`config.mk`:
```
export PLATFORM = asap7
export DESIGN_NAME = demux1to7_seq
export DESIGN_NICKNAME = d
export VERILOG_FILES = /design/src/rtl/demux1to7_seq.sv
export SDC_FILE = /design/constraint.sdc
export NUM_CORES = 1
export LEC_CHECK = 0
export BUFFER_PORTS_ARGS = -buffer_cell BUFx3_ASAP7_75t_R
export CAP_MARGIN = 20
export CORE_UTILIZATION = 57
export CORNER = BC
export CTS_CLUSTER_DIAMETER = 25
export CTS_CLUSTER_SIZE = 10
export DETAILED_ROUTE_END_ITERATION = 7
export GPL_ROUTABILITY_DRIVEN = 0
export PLACE_DENSITY = 0.88
export SYNTH_ARGS = -nofsm -noshare
export SYNTH_HDL_FRONTEND = slang
export SYNTH_SLANG_ARGS = --single-unit
```
`constraint.sdc`:
```
# times in ps, capacitances in fF
create_clock -name clk -period 530 [get_ports clk]
set_input_delay 106 -clock clk [delete_from_list [all_inputs] [get_ports clk]]
set_output_delay 106 -clock clk [all_outputs]
set_load 3 [all_outputs]
```
`src/rtl/demux1to7_seq.sv`:
```
// Registered 1-to-7 demux with valid/ready handshake, steered by sel or by a round-robin pointer.
// Latency 1 cycle; in_ready mirrors the target channel's out_ready, illegal selects always drain.
module demux1to7_seq #(
  parameter int CNT_W   = 8,
  parameter int RR_LAST = 6
) (
  input  logic             clk,
  input  logic             rst_n,
  input  logic             din,
  input  logic             in_valid,
  output logic             in_ready,
  input  logic [2:0]       sel,
  input  logic             mode,
  input  logic             ptr_clr,
  input  logic [6:0]       out_ready,
  output logic [6:0]       z,
  output logic [6:0]       strobe,
  output logic             err,
  output logic             frame_done,
  output logic [2:0]       rr_ptr,
  output logic [CNT_W-1:0] drop_cnt
);

  logic [2:0] tgt;
  logic [7:0] rdy_ext;
  logic       illegal;
  logic       xfer;
  logic       legal;
  logic       wrap;
  logic [6:0] onehot;
  logic [6:0] z_nxt;
  logic [2:0] ptr_nxt;

  always_comb begin
    tgt      = mode ? rr_ptr : sel;
    illegal  = !mode && (sel == 3'd7);
    // Index 7 is only reachable through an illegal select, which must never stall.
    rdy_ext  = {1'b1, out_ready};
    in_ready = rdy_ext[tgt];
    xfer     = in_valid && in_ready;
    legal    = xfer && !illegal;
    wrap     = legal && mode && (rr_ptr == 3'(RR_LAST));
    onehot   = 7'd1 << tgt;

    z_nxt = z;
    if (legal) begin
      z_nxt = din ? (z | onehot) : (z & ~onehot);
    end

    // ptr_clr wins over an advance; the transfer itself still used the old pointer.
    ptr_nxt = rr_ptr;
    if (ptr_clr || wrap) begin
      ptr_nxt = 3'd0;
    end else if (legal && mode) begin
      ptr_nxt = rr_ptr + 3'd1;
    end
  end

  always_ff @(posedge clk) begin
    if (!rst_n) begin
      z          <= 7'd0;
      strobe     <= 7'd0;
      err        <= 1'b0;
      frame_done <= 1'b0;
      rr_ptr     <= 3'd0;
      drop_cnt   <= '0;
    end else begin
      z          <= z_nxt;
      strobe     <= legal ? onehot : 7'd0;
      err        <= xfer && illegal;
      frame_done <= wrap;
      rr_ptr     <= ptr_nxt;
      if (xfer && illegal && (drop_cnt != {CNT_W{1'b1}})) begin
        drop_cnt <= drop_cnt + CNT_W'(1);
      end
    end
  end

endmodule

```
`asap7_excerpts/config.mk`:
```
# Some lines of asap7/config.mk
# A value set with ?= is a default, which the design's own settings replace.
export DONT_USE_CELLS          = *x1p*_ASAP7* *xp*_ASAP7*
export DONT_USE_CELLS          += SDF* ICG*
export PLACE_DENSITY ?= 0.60
export MIN_ROUTING_LAYER       ?= M2
export MIN_CLK_ROUTING_LAYER   ?= M4
export MAX_ROUTING_LAYER       ?= M7
```
`asap7_excerpts/tech.lef`:
```
# Some lines of asap7/lef/asap7_tech_1x_201209.lef
LAYER M2
  TYPE ROUTING ;
  DIRECTION HORIZONTAL ;
  WIDTH 0.018 ;
  PITCH 0.045 0.036 ;
END M2
LAYER M3
  TYPE ROUTING ;
  DIRECTION VERTICAL ;
  PITCH 0.036 ;
  WIDTH 0.018 ;
END M3
LAYER M4
  TYPE ROUTING ;
  DIRECTION HORIZONTAL ;
  PITCH 0.048 ;
  WIDTH 0.024 ;
END M4
LAYER M5
  TYPE ROUTING ;
  DIRECTION VERTICAL ;
  PITCH 0.048 ;
  WIDTH 0.024 ;
END M5
LAYER M6
  TYPE ROUTING ;
  DIRECTION HORIZONTAL ;
  PITCH 0.064 ;
  WIDTH 0.032 ;
END M6
LAYER M7
  TYPE ROUTING ;
  DIRECTION VERTICAL ;
  PITCH 0.064 ;
  WIDTH 0.032 ;
  TYPE ROUTING ;
  DIRECTION VERTICAL ;
END M7
# Some lines of asap7/lef/asap7sc7p5t_28_R_1x_220121a.lef
SITE asap7sc7p5t
  CLASS CORE ;
  SIZE 0.054 BY 0.270 ;
END asap7sc7p5t
```
`asap7_excerpts/setRC.tcl`:
```
# Some lines of asap7/setRC.tcl
# kohm/um and fF/um, for estimates until the routed wires are extracted.
set_layer_rc -layer M2 -resistance 4.62311E-02 -capacitance 1.84542E-01
set_layer_rc -layer M3 -resistance 3.63251E-02 -capacitance 1.53955E-01
set_layer_rc -layer M4 -resistance 2.03083E-02 -capacitance 1.89434E-01
set_layer_rc -layer M5 -resistance 1.93005E-02 -capacitance 1.71593E-01
set_layer_rc -layer M6 -resistance 1.18619E-02 -capacitance 1.76146E-01
set_layer_rc -layer M7 -resistance 1.25311E-02 -capacitance 1.47030E-01
set_wire_rc -signal -resistance 3.23151E-02 -capacitance 1.73323E-01
set_wire_rc -clock -resistance 5.13971E-02 -capacitance 1.44549E-01
```
`asap7_excerpts/cells.lib`:
```
/* Parts of the Liberty data used for synthesis and timing (excerpt, values as in the source).
   Cells: for some kinds of gate, the type with the most total area after synthesis of run 1. It
   also covers part of the worst setup path after synthesis of run 1. Delay tables are given for
   some arcs of that path. The other tables are samples, cut to their first index points. All files
   have the units and conditions of the first. Other cells, attributes and tables are omitted. */
/* asap7/lib/NLDM/asap7sc7p5t_INVBUF_RVT_FF_nldm_220122.lib.gz */
library (asap7sc7p5t_INVBUF_RVT_FF_nldm_211120) {
  delay_model : table_lookup;
  capacitive_load_unit (1,ff);
  leakage_power_unit : "1pW";
  time_unit : "1ps";
  voltage_unit : "1V";
  nom_temperature : 0;
  nom_voltage : 0.77;
  operating_conditions (PVT_0P77V_0C) {
    process : 1;
    temperature : 0;
    voltage : 0.77;
  }
  cell (INVx1_ASAP7_75t_R) {
    area : 0.04374;
    leakage_power () {
      value : 32.6162;
    }
    pin (Y) {
      direction : output;
      function : "!A";
      max_capacitance : 46.08;
    }
    pin (A) {
      direction : input;
      capacitance : 0.683716;
    }
  }
}
/* asap7/lib/NLDM/asap7sc7p5t_OA_RVT_FF_nldm_211120.lib.gz */
library (asap7sc7p5t_OA_RVT_FF_nldm_211120) {
  cell (OA211x2_ASAP7_75t_R) {
    area : 0.11664;
    leakage_power () {
      value : 109.87;
    }
    pin (Y) {
      direction : output;
      function : "(A1 * B * C) + (A2 * B * C)";
      max_capacitance : 92.16;
    }
    pin (A1) {
      direction : input;
      capacitance : 0.541166;
    }
    pin (A2) {
      direction : input;
      capacitance : 0.570419;
    }
    pin (B) {
      direction : input;
      capacitance : 0.437017;
    }
    pin (C) {
      direction : input;
      capacitance : 0.447261;
    }
  }
}
/* asap7/lib/NLDM/asap7sc7p5t_SIMPLE_RVT_FF_nldm_211120.lib.gz */
library (asap7sc7p5t_SIMPLE_RVT_FF_nldm_250407) {
  lu_table_template (delay_template_7x7) {
    variable_1 : input_net_transition;
    variable_2 : total_output_net_capacitance;
  }
  cell (AND2x2_ASAP7_75t_R) {
    area : 0.08748;
    cell_leakage_power : 91.3895;
    leakage_power () {
      value : 91.3895;
    }
    pin (Y) {
      direction : output;
      function : "(A * B)";
      max_capacitance : 92.16;
    }
    pin (A) {
      direction : input;
      capacitance : 0.565527;
    }
    pin (B) {
      direction : input;
      capacitance : 0.577011;
    }
  }
  cell (AND3x2_ASAP7_75t_R) {
    area : 0.10206;
    pin (Y) {
      direction : output;
      function : "(A * B * C)";
      max_capacitance : 92.16;
      timing () {
        related_pin : "A";
        timing_sense : positive_unate;
        timing_type : combinational;
        cell_fall (delay_template_7x7) {
          index_1 ("5, 10, 20, 40, 80, 160, 320");
          index_2 ("1.44, 2.88, 5.76, 11.52, 23.04, 46.08, 92.16");
          values ( \
            "11.9944, 14.1046, 17.7773, 24.6322, 38.078, 64.8593, 118.376", \
            "13.6799, 15.7943, 19.4755, 26.3392, 39.7976, 66.5796, 120.112", \
            "16.6254, 18.7619, 22.4657, 29.3443, 42.7888, 69.605, 123.105", \
            "20.6842, 22.9385, 26.7575, 33.7204, 47.2052, 73.9886, 127.492", \
            "26.1543, 28.5673, 32.5508, 39.6105, 53.0639, 79.942, 133.428", \
            "33.3047, 36.0418, 40.358, 47.5542, 61.0212, 87.7885, 141.333", \
            "42.6664, 45.8328, 50.6818, 58.3126, 71.9691, 98.7228, 152.259" \
          );
        }
      }
    }
    pin (A) {
      direction : input;
      capacitance : 0.654126;
    }
    pin (B) {
      direction : input;
      capacitance : 0.612335;
    }
    pin (C) {
      direction : input;
      capacitance : 0.645518;
    }
  }
  cell (NAND2x1_ASAP7_75t_R) {
    area : 0.08748;
    cell_leakage_power : 73.0228;
    leakage_power () {
      value : 73.0228;
    }
    pin (Y) {
      direction : output;
      function : "(!A) + (!B)";
      max_capacitance : 46.08;
    }
    pin (A) {
      direction : input;
      capacitance : 1.07898;
    }
    pin (B) {
      direction : input;
      capacitance : 1.08055;
    }
  }
  cell (OR5x1_ASAP7_75t_R) {
    area : 0.11664;
    pin (Y) {
      direction : output;
      function : "(A) + (B) + (C) + (D) + (E)";
      max_capacitance : 46.08;
      timing () {
        related_pin : "A";
        timing_sense : positive_unate;
        timing_type : combinational;
        cell_fall (delay_template_7x7) {
          index_1 ("5, 10, 20, 40, 80, 160, 320");
          index_2 ("0.72, 1.44, 2.88, 5.76, 11.52, 23.04, 46.08");
          values ( \
            "24.8194, 27.9999, 33.1568, 41.6579, 56.3827, 83.6684, 137.092", \
            "25.8202, 29.002, 34.1527, 42.6577, 57.3906, 84.6676, 138.089", \
            "28.3299, 31.511, 36.6507, 45.1517, 59.8698, 87.1713, 140.596", \
            "33.325, 36.5633, 41.723, 50.2192, 64.9971, 92.2677, 145.692", \
            "40.8286, 43.9722, 49.1674, 57.8134, 72.8704, 100.342, 153.745", \
            "52.126, 55.4229, 60.6812, 69.2225, 84.1494, 111.89, 165.642", \
            "69.5679, 73.1669, 78.7508, 87.554, 102.501, 129.991, 183.79" \
          );
        }
      }
    }
    pin (A) {
      direction : input;
      capacitance : 0.56734;
    }
    pin (B) {
      direction : input;
      capacitance : 0.522478;
    }
    pin (C) {
      direction : input;
      capacitance : 0.520474;
    }
    pin (D) {
      direction : input;
      capacitance : 0.52088;
    }
    pin (E) {
      direction : input;
      capacitance : 0.561649;
    }
  }
}
/* asap7/lib/NLDM/asap7sc7p5t_SEQ_RVT_FF_nldm_220123.lib */
library (asap7sc7p5t_SEQ_RVT_FF_nldm_220123) {
  power_lut_template (passive_power_template_7x1) {
    variable_1 : input_transition_time;
  }
  cell (DFFHQNx1_ASAP7_75t_R) {
    area : 0.2916;
    leakage_power () {
      value : 150.698;
    }
    pin (QN) {
      direction : output;
      function : "IQN";
      max_capacitance : 46.08;
    }
    pin (CLK) {
      direction : input;
      capacitance : 0.52201;
      internal_power () {
        when : "(!D * !QN)";
        fall_power (passive_power_template_7x1) {
          index_1 ("5, 10");
          values ( \
            "0.729938, 0.724046" \
          );
        }
      }
    }
    pin (D) {
      direction : input;
      capacitance : 0.62135;
    }
    ff (IQN,IQNN) {
      clocked_on : "CLK";
      next_state : "!D";
    }
  }
}
```
# ---- The excerpt's cells in the synthesized netlist of run 1
# lib_cell count area_um2
set synth_cells_by_type {}
lappend synth_cells_by_type {DFFHQNx1 27 7.873}
lappend synth_cells_by_type {AND2x2 18 1.575}
lappend synth_cells_by_type {INVx1 33 1.443}
lappend synth_cells_by_type {OA211x2 10 1.166}
lappend synth_cells_by_type {NAND2x1 11 0.962}
lappend synth_cells_by_type {OR5x1 4 0.467}
lappend synth_cells_by_type {AND3x2 1 0.102}
lappend synth_cells_by_type {{other types (28)} 91 9.827}
lappend synth_cells_by_type {total 195 23.415}

# ---- Cell delays on the worst setup path before layout of run 1
# OpenSTA, ideal clock, no wires.
dict set report synth_path_start {
  path_type {input -> output}
  port_arrival_ps 106.0
}
# lib_cell arc edges input_slew_ps output_load_fF arc_delay_ps
set synth_arcs {}
lappend synth_arcs {BUFx2 {A -> Y} {rise -> rise} 0.0 5.45 17.3}
lappend synth_arcs {NOR3x1 {A -> Y} {rise -> fall} 19.0 1.22 11.5}
lappend synth_arcs {OA21x2 {A2 -> Y} {fall -> fall} 15.0 0.57 18.3}
lappend synth_arcs {OR5x1 {A -> Y} {fall -> fall} 6.0 3.06 33.9}
lappend synth_arcs {OR3x1 {A -> Y} {fall -> fall} 23.5 1.88 26.7}
lappend synth_arcs {AND3x2 {A -> Y} {fall -> fall} 14.4 4.04 18.6}
dict set report synth_capture {
  arrival_time_ps 232.3
  required_ps 424.0
  setup_slack_ps 191.7
}

==> results of run 1 <==
## worst paths after layout
| kind | endpoint | startpoint | cells after the start | slack (ps) |
|---|---|---|---|---|
| worst max-delay path | in_ready | mode | 7 | 159 |
| worst min-delay path | frame_done | rr_ptr[0] | 1 | 53 |
| worst max register to register | strobe[3] | rr_ptr[0] | 6 | 321 |
| worst min register to register | frame_done | rr_ptr[0] | 1 | 53 |
## cells in the mapped netlist, types with 2 or more instances
cell and count:
NAND2x1 11, NOR2x1 8, INVx1 33, OR4x1 8
AND2x2 18, OR2x2 3, AND2x4 2, OAI21x1 4
BUFx2 3, AO21x1 7, XNOR2x2 2, OA21x2 4
NOR3x1 3, BUFx6f 2, INVx2 3, DFFHQNx1 27
AND3x1 16, OA211x2 10, AND4x1 6, AND5x1 2
OR5x1 4, OR3x1 6
## kinds of logic after synthesis
logic type                count (synthesis)  share of synthesized area (%)
DFF                                      27                          33.62
AOI/OAI and AO/OA                        32                          16.75
xor gates and xnor gates                  3                          2.117
buffers and inverters                    43                          10.52
and+or+nand+nor                          90                          36.99
## final cells by class
type | instances | share of cell area [%]
Clock buffer | 4 | 1.603
Multi-Input combinational cell | 125 | 46.38
Timing Repair Buffer | 43 | 13.34
Tap cell | 46 | 4.757
Inverter | 37 | 5.998
Sequential cell | 27 | 27.92
## state kept, by name, indices dropped and copies added (netlist names)
signal,count
rr_ptr,3
err,1
drop_cnt,8
frame_done,1
z,7
strobe,7
## power by group through the flow
stage               Sequential [mW]  Combinational (mW)  Clock, mW
finish                       0.0785              0.0284     0.0440
global route                 0.0786              0.0295     0.0465
CTS                          0.0785              0.0284     0.0442
detailed placement           0.0815              0.0283          0
global placement             0.0815              0.0282          0
floorplan                    0.0814              0.0221          0
## routing by layer
metal,vias to the layer above,GRT usage [%],share of wire (%)
M6,0,0,0
M5,0,2.836,5.2
M4,24,2.701,9.4
M2,902,16.79,40
M3,99,15.24,46
M1,750,-,-
M7,-,0,0
## per-stage QoR
stage	hold WS [ps]	total power [mW]	area [µm²]
floorplan	46.49	0.1035	23.42
global placement	50.17	0.1097	27.75
detailed placement	50.13	0.1098	27.75
CTS	52.29	0.1510	28.20
global route	55.32	0.1546	28.20
finish	52.67	0.1509	28.20
==> metrics.txt, run 1 <==
# rows=23; clock root cell=BUFx2; PostCTS Resize Cnt=0; critical-path cell list=BUFx3 -> INVx3 -> AND2x2 -> OR5x1 -> OR3x1 -> AND3x2 -> BUFx3; CTS Buf Count=3; Slew @ Worst Pin=approximately 42 ps; largest net degree at the start of global routing=23; async set-reset flop share out of synthesis=0%; setup TNS=0 ps; leakage=between 15 and 20 nW; # clock sinks=27; Register Area=7.873 µm²; # hold bufs at CTS=0; Starting DRT DRC Count=37; DR vias=roughly 1.8k; Reg power frac=a little over half; final wirelength=~430 µm; crit-path max cell delay=41 ps; routed len/inst=around 1.5 µm; CP most frequent cell=BUFx3; post-synth top area share=approximately 34%; Multi-input gate area=13.08 µm²; Worst-path clk slew=around 34 ps; Top-Level Pins=between 40 and 50; clock buffer depth=2; FMAX=between 2000 and 3000 MHz; die height=8.409 µm; hold crit path type=reg -> reg; CTS tree=done; vias per cell=between 6 and 7; synthesized instance count=between 150 and 200; setup slack after layout=approximately 160 ps; global-route wire length before repair=697 µm; Post-CTS Setup Inserts=0; DRT Pass-1 Iters=2; fin nets=~250; Slowest-stage cell, CP=OR5x1; nature of the critical path startpoint=input port; Seq/Total Area, Yosys=about a third; leading cell type in the layout, fill and taps excluded=BUFx3; M3 WL=194 µm; Combinational Power Share=between 10% and 20%; GRT overflow=0; synthesized area per cell=0.1201 µm²; Port Buf Inserts=43; crit path capture type=primary output; DR WL M4=about 40 µm; Layout Utilization=a little under three quarters; M2 WL=around 170 µm; die width=roughly 8.4 µm; minimum clock period after layout=371.3 ps; internal power=0.1113 mW; Final Non-Filler Cells=between 200 and 300; GRT Total Usage=7.698%; final hold violation count=0; Clk Latency, worst-skew pair=around 38 ps; Crit path max-delay family=simple AND/OR/NAND/NOR gates; Main synth FF type=DFFHQNx1; largest cells by area after synthesis=DFFHQNx1 (34%), AND2x2 (6.7%), INVx1 (6.2%), AND3x1 (6.0%), OA211x2 (5.0%); layout cell share with drive strength beyond 1=between 40 and 50%; net switching power=just under 0.04 mW; area delta synth->final=20.43%; Worst EP required=approximately 420 ps; # setup viols final=0; RSZ-0062 raised after global routing=false; DP Cell Count=278; most frequent cells in the layout=BUFx3 (43), INVx1 (33), DFFHQNx1 (27); slew margin rel.=86.86%; Netlist cell types=35; hpwl dp=~350 µm; Clock power frac=between 20% and 30%; starting density of the core=59.17%; worst slack, placed=roughly 160 ps; Die ar.=70.71 µm²; warnings from Yosys=1; Cell Area, Synth=23.42 µm²; fin. max-slew vios=0; Sw Share=26.23%; H-tree levels=1; worst path arrival time=around 270 ps; Mapped Nets=between 200 and 250; Peak VDD IR=between 2000 and 2500 µV; vias in the first global route=approximately 1.7k; crit path max fanout=14; Clock Skews=4.472 ps; share of the clock period used by the worst path=between 70% and 80%; PwrDens=5351 mW/mm²; max cap viols=0; FILL cells=236; leading area contributor after synthesis=DFFHQNx1; DRC violations left=0; status=finished clean; #FFs+latches synth=27; number of antenna repair diodes=0; core box area=around 40 µm²; CP Buf/Inv Count=3; antenna-violating nets left=0; Setup Crit Path Kind=in -> out
(Power assumes the default switching activity.)
==> run 2, diff against run 1 <==
--- a/config.mk
+++ b/config.mk
@@ -7,13 +7,13 @@
 export LEC_CHECK = 0
 export BUFFER_PORTS_ARGS = -buffer_cell BUFx3_ASAP7_75t_R
 export CAP_MARGIN = 20
-export CORE_UTILIZATION = 57
+export CORE_UTILIZATION = 49
 export CORNER = BC
 export CTS_CLUSTER_DIAMETER = 25
 export CTS_CLUSTER_SIZE = 10
 export DETAILED_ROUTE_END_ITERATION = 7
 export GPL_ROUTABILITY_DRIVEN = 0
-export PLACE_DENSITY = 0.88
+export PLACE_DENSITY = 0.81
 export SYNTH_ARGS = -nofsm -noshare
 export SYNTH_HDL_FRONTEND = slang
 export SYNTH_SLANG_ARGS = --single-unit
==> constraint.sdc (replaced) <==
# times in ps, capacitances in fF
create_clock -name clk -period 310 [get_ports clk]
set_input_delay 62 -clock clk [delete_from_list [all_inputs] [get_ports clk]]
set_output_delay 62 -clock clk [all_outputs]
set_load 3 [all_outputs]
==> run 2 against run 1 <==
Global-route usage is 0.54 points lower. Power is 71% higher. Clock skew is 0.76 ps lower. Critical endpoint unchanged. Clock power is 71% higher.
==> metrics.txt, run 2 (same netlist as run 1, synthesis figures left out) <==
leakage=19.08 nW (unchanged); final wirelength=434 µm (+2.1%); clock buffer depth=2 (unchanged); most frequent cells in the layout=BUFx3 (43), INVx1 (33), DFFHQNx1 (27); core box area=46.29 µm² (+17%); DP Cell Count=282 (+1.4%); biggest regs=drop_cnt (8), strobe (7), z (7); Clk Latency, worst-skew pair=38 ps (about the same); PostCTS Resize Cnt=0 (unchanged); Worst EP required=248 ps (-176 ps); fin. max-slew vios=0 (unchanged); routed len/inst=1.517 µm (+0.69%); DR vias=1,805 (+1.7%); die width=8.912 µm (+6.0%); clock root cell=BUFx2; M3 WL=206 µm (+6.2%); starting density of the core=50.58% (-8.6 points); Setup Crit Path Kind=reg -> out; vias in the first global route=1,745 (+4.4%); vias per cell=6.311 (+0.27%); FMAX=around 3400 MHz; hold crit path type=in -> reg; M2 WL=166 µm (-1.2%); leading cell type in the layout, fill and taps excluded=BUFx3; slew margin rel.=86.80% (about the same); final hold violation count=0 (unchanged); crit path max fanout=7 (-7); area delta synth->final=20.92%; H-tree levels=1 (unchanged); CTS Buf Count=3 (unchanged); layout cell share with drive strength beyond 1=41.10% (unchanged); worst slack, placed=27.89 ps (-132.6 ps); max cap viols=0 (unchanged); Port Buf Inserts=43 (unchanged); fin nets=253 (unchanged); crit-path max cell delay=57 ps (+16 ps); number of flip-flops in the largest register=8 (unchanged); Slew @ Worst Pin=42.24 ps (+0.1840 ps); GRT Total Usage=7.161% (-0.54 points); GRT overflow=0 (unchanged); DRC violations left=0 (unchanged); global-route wire length before repair=734 µm (+5.3%); # clock sinks=27 (unchanged); PwrDens=9112 mW/mm² (+70%); Top-Level Pins=44 (unchanged); DR WL M4=40 µm (unchanged); hpwl dp=358.8 µm (+3.7%); status=finished clean; die height=8.912 µm (+6.0%); # rows=25 (+8.7%); setup slack after layout=15.07 ps (-143.7 ps); CTS tree=done; number of antenna repair diodes=0 (unchanged); # setup viols final=0 (unchanged); Biggest register=drop_cnt; Worst-path clk slew=34 ps (about the same); Layout Utilization=61.17% (-10 points); share of the clock period used by the worst path=95.14%; r2r setup slk=100 ps (-221 ps); minimum clock period after layout=approximately 300 ps; worst path arrival time=233 ps (-32 ps); Clock Skews=3.711 ps (-0.7608 ps); nature of the critical path startpoint=flop; DRT Pass-1 Iters=2 (unchanged); Final Non-Filler Cells=286 (+1.4%); crit path capture type=primary output; antenna-violating nets left=0 (unchanged); Post-CTS Setup Inserts=0 (unchanged); # hold bufs at CTS=0 (unchanged); critical-path cell list=INVx2 -> AND2x4 -> AO21x1 -> OR4x2 -> AND3x2 -> BUFx3; Die ar.=79.42 µm² (+12%); largest net degree at the start of global routing=23 (unchanged); setup TNS=0 ps (unchanged); Starting DRT DRC Count=21 (-43%); Peak VDD IR=2219 µV (+7.4%); RSZ-0062 raised after global routing=false; Slowest-stage cell, CP=DFFHQNx1
## run 2: worst paths after layout
kind / startpoint / cells after the start / to
max: rr_ptr[0] / 6 / in_ready
min reg2reg: rr_ptr[0] / 1 / frame_done
min: rst_n / 2 / drop_cnt[6]
max reg2reg: rr_ptr[0] / 6 / strobe[3]
## run 2: report_power, final
group          leakage (nW)  switching, mW  internal, mW
logic                  14.3         0.0269        0.0217
clock network         0.359         0.0399        0.0353
registers              4.45       0.000991         0.133
total                  19.1         0.0678         0.190
## run 2: cell type report
class	instances	area, µm²
clock buffer	4	0.4520
fill	274	17.98
inverter	37	1.691
multi-input combinational	125	13.08
sequential	27	7.873
tap	50	1.458
timing repair buffer	43	3.762
## run 2: routing by layer
metal | up-vias | GRT usage (%) | part of all wire, %
M1 | 750 | - | -
M2 | 929 | 14.84 | 38
M3 | 103 | 14.81 | 47
M4 | 23 | 2.046 | 9.2
M5 | 0 | 3.022 | 4.6
M6 | 0 | 0 | 0
M7 | - | 0 | 0
## run 2: metrics by stage
step	cell area [µm²]	power [mW]	hold WS [ps]
floorplan	23.42	0.1770	46.49
global placement	27.86	0.1875	50.45
detailed placement	27.86	0.1879	51.19
CTS	28.31	0.2590	44.63
global route	28.31	0.2654	43.96
finish	28.31	0.2580	45.15
## run 2: critical path, delay by kind of cell, from the launching register on
kind                   cells  cell delay, ps
flip-flops                 1              57
AND/OR/NAND/NOR            3              73
AO/OA/AOI/OAI              1              26
buffers and inverters      2              34
